`src/rtl/dct_2d_row_sched_if.sv`:
```
// Row-in / column-out stream bundle for the 16-point 2-D DCT row scheduler.
// The scheduler sits on the slave modport; the environment sits on master.
interface dct_2d_row_sched_if #(
    parameter int N  = 16,
    parameter int PW = 8,
    parameter int BW = 11
);
    // valid/ready: a transfer happens on a rising clk edge where both valid and ready are 1;
    // once valid is raised the payload holds stable and valid stays high until that transfer.
    logic              in_valid;
    logic              in_ready;
    logic [N*PW-1:0]   in_row;
    logic [N*PW-1:0]   dct_row_in;
    logic [N*BW-1:0]   dct_row_out;
    logic              out_valid;
    logic              out_ready;
    logic [N*BW-1:0]   out_col;
    logic [3:0]        out_col_idx;
    logic              out_last;
    logic              blk_done;

    modport master (
        output in_valid, in_row, dct_row_out, out_ready,
        input  in_ready, dct_row_in, out_valid, out_col, out_col_idx, out_last, blk_done
    );

    modport slave (
        input  in_valid, in_row, dct_row_out, out_ready,
        output in_ready, dct_row_in, out_valid, out_col, out_col_idx, out_last, blk_done
    );
endinterface

```
`src/rtl/dct_2d_row_sched.sv`:
```
// Load/drain sequencer and 16x16 transpose buffer between the row and column DCT stages.
// Optional macro DCT_PIPE_REG_EN registers the row-DCT result and adds a FLUSH state.
module dct_2d_row_sched #(
    parameter int N  = 16,
    parameter int BW = 11
) (
    input  logic                 clk,
    input  logic                 rstn,
    dct_2d_row_sched_if.slave    bus,
    output logic [1:0]           dbg_state
);
    localparam logic [1:0] ST_LOAD  = 2'd0;
    localparam logic [1:0] ST_FLUSH = 2'd1;
    localparam logic [1:0] ST_DRAIN = 2'd2;

    logic [1:0]     state;
    logic [3:0]     row_cnt;
    logic [3:0]     col_cnt;
    logic [BW-1:0]  tbuf [N][N];

    logic           in_fire;
    logic           out_fire;
    logic           wr_en;
    logic [3:0]     wr_idx;
    logic [N*BW-1:0] wr_row;

    assign bus.in_ready    = rstn && (state == ST_LOAD);
    assign bus.out_valid   = (state == ST_DRAIN);
    assign bus.dct_row_in  = bus.in_row;
    assign bus.out_col_idx = col_cnt;
    assign bus.out_last    = bus.out_valid && (col_cnt == 4'd15);
    assign bus.blk_done    = out_fire && (col_cnt == 4'd15);
    assign dbg_state       = state;

    assign in_fire  = bus.in_valid && bus.in_ready;
    assign out_fire = bus.out_valid && bus.out_ready;

`ifdef DCT_PIPE_REG_EN
    // Row-DCT result is retimed one cycle; the last row lands during FLUSH.
    localparam logic [1:0] ST_AFTER_LOAD = ST_FLUSH;

    logic            pipe_we;
    logic [3:0]      pipe_idx;
    logic [N*BW-1:0] pipe_row;

    always_ff @(posedge clk or negedge rstn) begin
        if (!rstn) pipe_we <= 1'b0;
        else       pipe_we <= in_fire;
    end

    always_ff @(posedge clk) begin
        if (in_fire) begin
            pipe_idx <= row_cnt;
            pipe_row <= bus.dct_row_out;
        end
    end

    assign wr_en  = pipe_we;
    assign wr_idx = pipe_idx;
    assign wr_row = pipe_row;
`else
    localparam logic [1:0] ST_AFTER_LOAD = ST_DRAIN;

    assign wr_en  = in_fire;
    assign wr_idx = row_cnt;
    assign wr_row = bus.dct_row_out;
`endif

    always_ff @(posedge clk or negedge rstn) begin
        if (!rstn) begin
            state   <= ST_LOAD;
            row_cnt <= 4'd0;
            col_cnt <= 4'd0;
        end else begin
            case (state)
                ST_LOAD: begin
                    if (in_fire) begin
                        row_cnt <= row_cnt + 4'd1;
                        if (row_cnt == 4'd15) state <= ST_AFTER_LOAD;
                    end
                end
                ST_FLUSH: state <= ST_DRAIN;
                ST_DRAIN: begin
                    if (out_fire) begin
                        col_cnt <= col_cnt + 4'd1;
                        if (col_cnt == 4'd15) state <= ST_LOAD;
                    end
                end
                default: state <= ST_LOAD;
            endcase
        end
    end

    // Row r of the buffer holds the N coefficients of input row r; X_0 sits in the MSB slice.
    always_ff @(posedge clk or negedge rstn) begin
        if (!rstn) begin
            for (int r = 0; r < N; r++) begin
                for (int k = 0; k < N; k++) begin
                    tbuf[r][k] <= '0;
                end
            end
        end else if (wr_en) begin
            for (int k = 0; k < N; k++) begin
                tbuf[wr_idx][k] <= wr_row[(N-1-k)*BW +: BW];
            end
        end
    end

    always_comb begin
        bus.out_col = '0;
        for (int r = 0; r < N; r++) begin
            bus.out_col[(N-1-r)*BW +: BW] = tbuf[r][col_cnt];
        end
    end
endmodule

```
`src/flat_wrapper.sv`:
```
// flat-port wrapper written by rule: the top's interface ports become plain ports
module dct_2d_row_sched_flat 
#(
    parameter int N  = 16,
    parameter int BW = 11
)
  (clk, rstn, dbg_state, bus_in_valid, bus_in_row, bus_dct_row_out, bus_out_ready, bus_in_ready, bus_dct_row_in, bus_out_valid, bus_out_col, bus_out_col_idx, bus_out_last, bus_blk_done);
  dct_2d_row_sched_if #(.N(N), .PW((8)), .BW(BW)) bus_i ();
  input  logic clk;
  input  logic rstn;
  output logic [1:0] dbg_state;
  input wire logic [$bits(bus_i.in_valid)-1:0] bus_in_valid;
  input wire logic [$bits(bus_i.in_row)-1:0] bus_in_row;
  input wire logic [$bits(bus_i.dct_row_out)-1:0] bus_dct_row_out;
  input wire logic [$bits(bus_i.out_ready)-1:0] bus_out_ready;
  output wire logic [$bits(bus_i.in_ready)-1:0] bus_in_ready;
  output wire logic [$bits(bus_i.dct_row_in)-1:0] bus_dct_row_in;
  output wire logic [$bits(bus_i.out_valid)-1:0] bus_out_valid;
  output wire logic [$bits(bus_i.out_col)-1:0] bus_out_col;
  output wire logic [$bits(bus_i.out_col_idx)-1:0] bus_out_col_idx;
  output wire logic [$bits(bus_i.out_last)-1:0] bus_out_last;
  output wire logic [$bits(bus_i.blk_done)-1:0] bus_blk_done;
  assign bus_i.in_valid = bus_in_valid;
  assign bus_i.in_row = bus_in_row;
  assign bus_i.dct_row_out = bus_dct_row_out;
  assign bus_i.out_ready = bus_out_ready;
  assign bus_in_ready = bus_i.in_ready;
  assign bus_dct_row_in = bus_i.dct_row_in;
  assign bus_out_valid = bus_i.out_valid;
  assign bus_out_col = bus_i.out_col;
  assign bus_out_col_idx = bus_i.out_col_idx;
  assign bus_out_last = bus_i.out_last;
  assign bus_blk_done = bus_i.blk_done;
  dct_2d_row_sched #(.N(N), .BW(BW)) u_core (.clk(clk), .rstn(rstn), .bus(bus_i), .dbg_state(dbg_state));
endmodule
```
`config.mk`:
```
export PLATFORM = asap7
export DESIGN_NAME = dct_2d_row_sched_flat
export DESIGN_NICKNAME = d
export VERILOG_FILES = /design/src/rtl/dct_2d_row_sched_if.sv /design/src/rtl/dct_2d_row_sched.sv /design/src/flat_wrapper.sv
export SDC_FILE = /design/constraint.sdc
export NUM_CORES = 2
export LEC_CHECK = 0
export ABC_CLOCK_PERIOD_IN_PS = 680
export BUFFER_PORTS_ARGS = -buffer_cell BUFx4_ASAP7_75t_R
export CORE_UTILIZATION = 50
export CORNER = WC
export DETAILED_ROUTE_END_ITERATION = 7
export GPL_ROUTABILITY_DRIVEN = 1
export PLACE_DENSITY = 0.8
export SYNTH_ARGS = -nofsm -noshare
export SYNTH_HDL_FRONTEND = slang
export SYNTH_SLANG_ARGS = --single-unit
```
`constraint.sdc`:
```
# times in ps, capacitances in fF
create_clock -name clk -period 680 [get_ports clk]
set_clock_uncertainty 15 [all_clocks]
set_input_delay 102 -clock clk [delete_from_list [all_inputs] [get_ports clk]]
set_output_delay 102 -clock clk [all_outputs]
set_load 5 [all_outputs]
```
==> metrics.cfg <==
[place]
dp.cells = 17500
hpwl_mm = 40.9
gpl.final_weighted_congestion = 0.625
io_buffer_count = 364

[critical_path]
critPathSlowestCell = DFFASRHQNx1_ASAP7_75t_R
required_ps = 563
worst-endpoint-arrival_ps = 796
worst_setup_end_kind = output pin
timing.critical_path.mode_cell = BUFx6f_ASAP7_75t_R
delay_of_the_slowest_cell_on_the_worst_path_ps = 106
worst-setup-path-type = reg2out
path_cells = BUFx10, BUFx12f, BUFx6f, AND2x2, AO21x1, AO22x1, OR3x2, NAND2x2, BUFx6f, BUFx4
path_max_fanout = 25
worst_setup_path_start_kind = register
critical_path_buf_inv_count = 5
delay_heaviest_family_cp = buffers and inverters

[timing]
final_min_period_over_clock_period_pct = 134
finalSetupViolations = 180
worstMarginPinSlew_ps = 288
final_max_slew_viol_count = 0
relative_slew_slack_pct = 9.85
post-route-worst-setup-slack_ps = -233
tightest_hold_margin_ps = 21.3
final_hold_viols = 0
setup_repair_after_global_routing_missed_its_margin = yes
layout_min_cycle_time_ps = 913
maxClockFrequency_mhz = 1100

[yosys]
yosys.area.top_type_share_pct = 51.0
synth.ff_latch_count = 2825
synth_async_sr_flop_share_pct = 100
ys_types = 35
synth_area_leaders = DFFASRHQNx1_ASAP7_75t_R (51%), AO21x1_ASAP7_75t_R (15%), NOR2x1_ASAP7_75t_R (11%)
most_frequently_used_cell_type_in_the_post_synthesis_netlist = AO21x1_ASAP7_75t_R
postSynthCellCount = 14300
post_synth.cell_area_avg_sq_um = 0.146
dominantRegCellSynth = DFFASRHQNx1_ASAP7_75t_R
synth_seq_area_share_pct = 51.0
ys_warn_count = 1
yosys.area.top_type = DFFASRHQNx1_ASAP7_75t_R
netlist_top_cells_count = AO21x1_ASAP7_75t_R (3,667), DFFASRHQNx1_ASAP7_75t_R (2,825), NOR2x1_ASAP7_75t_R (2,731)
synth_area_sq_um = 2100

[layout]
antenna_cell_count = 0
final_nets = 17700
area_growth_syn_to_layout_pct = 13.0
post_layout_nonfiller_instances = 18300
area_of_the_multi_input_gates_sq_um = 874
sequential_cell_area_sq_um = 1070
fillers = 19200
drive_gt1_share_pct = 20.5

[global_routing]
globalRoute.totalOverflow = 0
grt_use_m4_pct = 7.64
grt_util_m3_pct = 31.8
grt_pass1_wl_mm = 86.3
grt_start_max_net_pins = 88
globalRoutem2Util_pct = 35.3
gr-usage-all-layers_pct = 16.0
number_of_global_route_vias_before_repair = 128000
globalRoute.busiestLayer = M2

[floorplanning]
fp.dieArea_sq_um = 4460
die_height_um = 66.8
die_w_um = 66.8
num_io_pins = 622
initial_standard_cell_utilization_of_the_core_pct = 50.2
core_area_sq_um = 4180
placementRows = 239

[drt]
drt-pass1-iter-count = 5
detailroute.wirelength.m3_mm = 29.9
drt_drc_violations_left = 0
routed-via-count = 153000
drt.antenna.violating_nets = 0
wl_m2_mm = 16.0
routedWlPerCell_um = 3.40
wirelength_mm = 62.2
routed_via_density = 8.35
dr.first_iter.drc_count = 5569
wl_m4_mm = 13.5

[clock_tree]
cts_root_buffer = BUFx16f_ASAP7_75t_R
path_clk_slew_ps = 23
cts_max_level = 4
cts_buffers = 158
worstSkewPairLatency_ps = 186
cts_num_sinks = 2825
cts-root-to-sink-buffers = 4
cts_tree = done

[power]
worst_ir_drop_vdd_uv = 5580
power_density_nw_per_um2 = 8040
leakagePower_nw = 24400

[flow_run]
cap_violations = 0

[outcome]
violated_checks = setup timing
run_status = finished, violations left

[hold_path]
min_path_type = in2reg

worst paths after layout:
kind / cells after the start / to / slack (ps) / from
setup / recovery: 10 / bus_out_col[34] / -233 / u_core.bus.out_col_idx[0]
hold / removal: 3 / u_core.tbuf[2456] / 21 / bus_dct_row_out[168]
setup reg to reg: 6 / u_core.tbuf[1631] / 59 / u_core.dbg_state[1]
hold reg to reg: 2 / u_core.tbuf[116] / 87 / u_core.tbuf[116]
max in group asynchronous: 7 / u_core.tbuf[1834] / 177 / rstn
min in group asynchronous: 4 / u_core.tbuf[740] / 29 / rstn
cells by family (layout without fill, tap and decap cells):
group                     count (synthesis)  in the layout  synth area share [%]
AOI/OAI and AO/OA                      4819           4819                  22.1
xor gates and xnor gates                  5              5                0.0382
buffers and inverters                  2041           2432                  7.47
DFF                                    2825           2825                  51.0
other                                     2           2826               0.00417
and+or+nand+nor                        4635           4636                  19.4
metal layers:
| layer | vias up | part of all wire (%) |
|---|---|---|
| M1 | 50800 | - |
| M2 | 84000 | 26 |
| M3 | 16200 | 48 |
| M4 | 1476 | 22 |
| M5 | 93 | 4.4 |
| M6 | 14 | 0.077 |
| M7 | - | 0.12 |
through the flow:
step	setup WS (ps)	util, %	instance area, sq um	total power [mW]	TNS (ps)
finish	-233	56.8	2370	19.1	-32566
detailed placement	-70.6	53.3	2230	14.9	-900
global placement	-73.0	53.3	2230	14.8	-782
floorplan	124	-	2220	12.6	0
global route	-239	56.8	2370	19.5	-35171
CTS	-214	56.4	2360	18.7	-33537
sequential cells by signal, indices dropped and copies added (netlist names):
register	count
u_core.tbuf	2816
u_core.bus.out_col_idx	4
u_core.row_cnt	4
u_core.dbg_state	1
placed cells by master, fill, tap and decap left out, types with 47 or more instances in the layout:
cell type / n
AO21x1_ASAP7_75t_R: 3665
DFFASRHQNx1_ASAP7_75t_R: 2825
TIEHIx1_ASAP7_75t_R: 2825
NOR2x1_ASAP7_75t_R: 2731
AND2x2_ASAP7_75t_R: 923
BUFx2_ASAP7_75t_R: 670
NAND2x1_ASAP7_75t_R: 657
INVx1_ASAP7_75t_R: 590
OA211x2_ASAP7_75t_R: 564
AO22x1_ASAP7_75t_R: 384
BUFx6f_ASAP7_75t_R: 301
BUFx4_ASAP7_75t_R: 277
OR3x1_ASAP7_75t_R: 151
BUFx24_ASAP7_75t_R: 147
BUFx3_ASAP7_75t_R: 103
BUFx12f_ASAP7_75t_R: 95
OA21x2_ASAP7_75t_R: 66
OR4x1_ASAP7_75t_R: 64
BUFx5_ASAP7_75t_R: 64
AOI21x1_ASAP7_75t_R: 55
OA33x2_ASAP7_75t_R: 53
OR3x2_ASAP7_75t_R: 50
BUFx4f_ASAP7_75t_R: 47
area by class of cell:
cell class	count	area share [%]
Clock buffer	226	3.37
Sequential cell	2825	45.1
Tap cell	719	0.884
Timing Repair inverter	1	0.00492
Timing Repair Buffer	1558	7.17
Inverter	596	1.13
Clock inverter	51	0.225
Multi-Input combinational cell	9460	36.9
Tie cell	2826	5.21
power by group:
part           leakage, nW  switching (mW)  total [mW]  internal [mW]
Sequential            8170           0.957        6.70           5.73
Clock                 1850            1.41        3.50           2.10
Combinational        14400            4.49        8.86           4.36
worst reg2reg max path, stage by stage, from the launching register on:
cell	delay, ps
DFFASRHQNx1_ASAP7_75t_R	147
AND5x1_ASAP7_75t_R	100
AND3x2_ASAP7_75t_R	77
BUFx5_ASAP7_75t_R	68
BUFx6f_ASAP7_75t_R	89
NOR2x1_ASAP7_75t_R	61
AO21x1_ASAP7_75t_R	39
what timing repair did:
item	in CTS	in global routing
setup endpoints to repair	181	181
setup buffers	28	40
gates resized for setup	344	248
pin swaps	60	74
hold endpoints to repair	3134	0
gates cloned	11	26
hold buffers	384	0
Power figures use the tool's default switching activity.
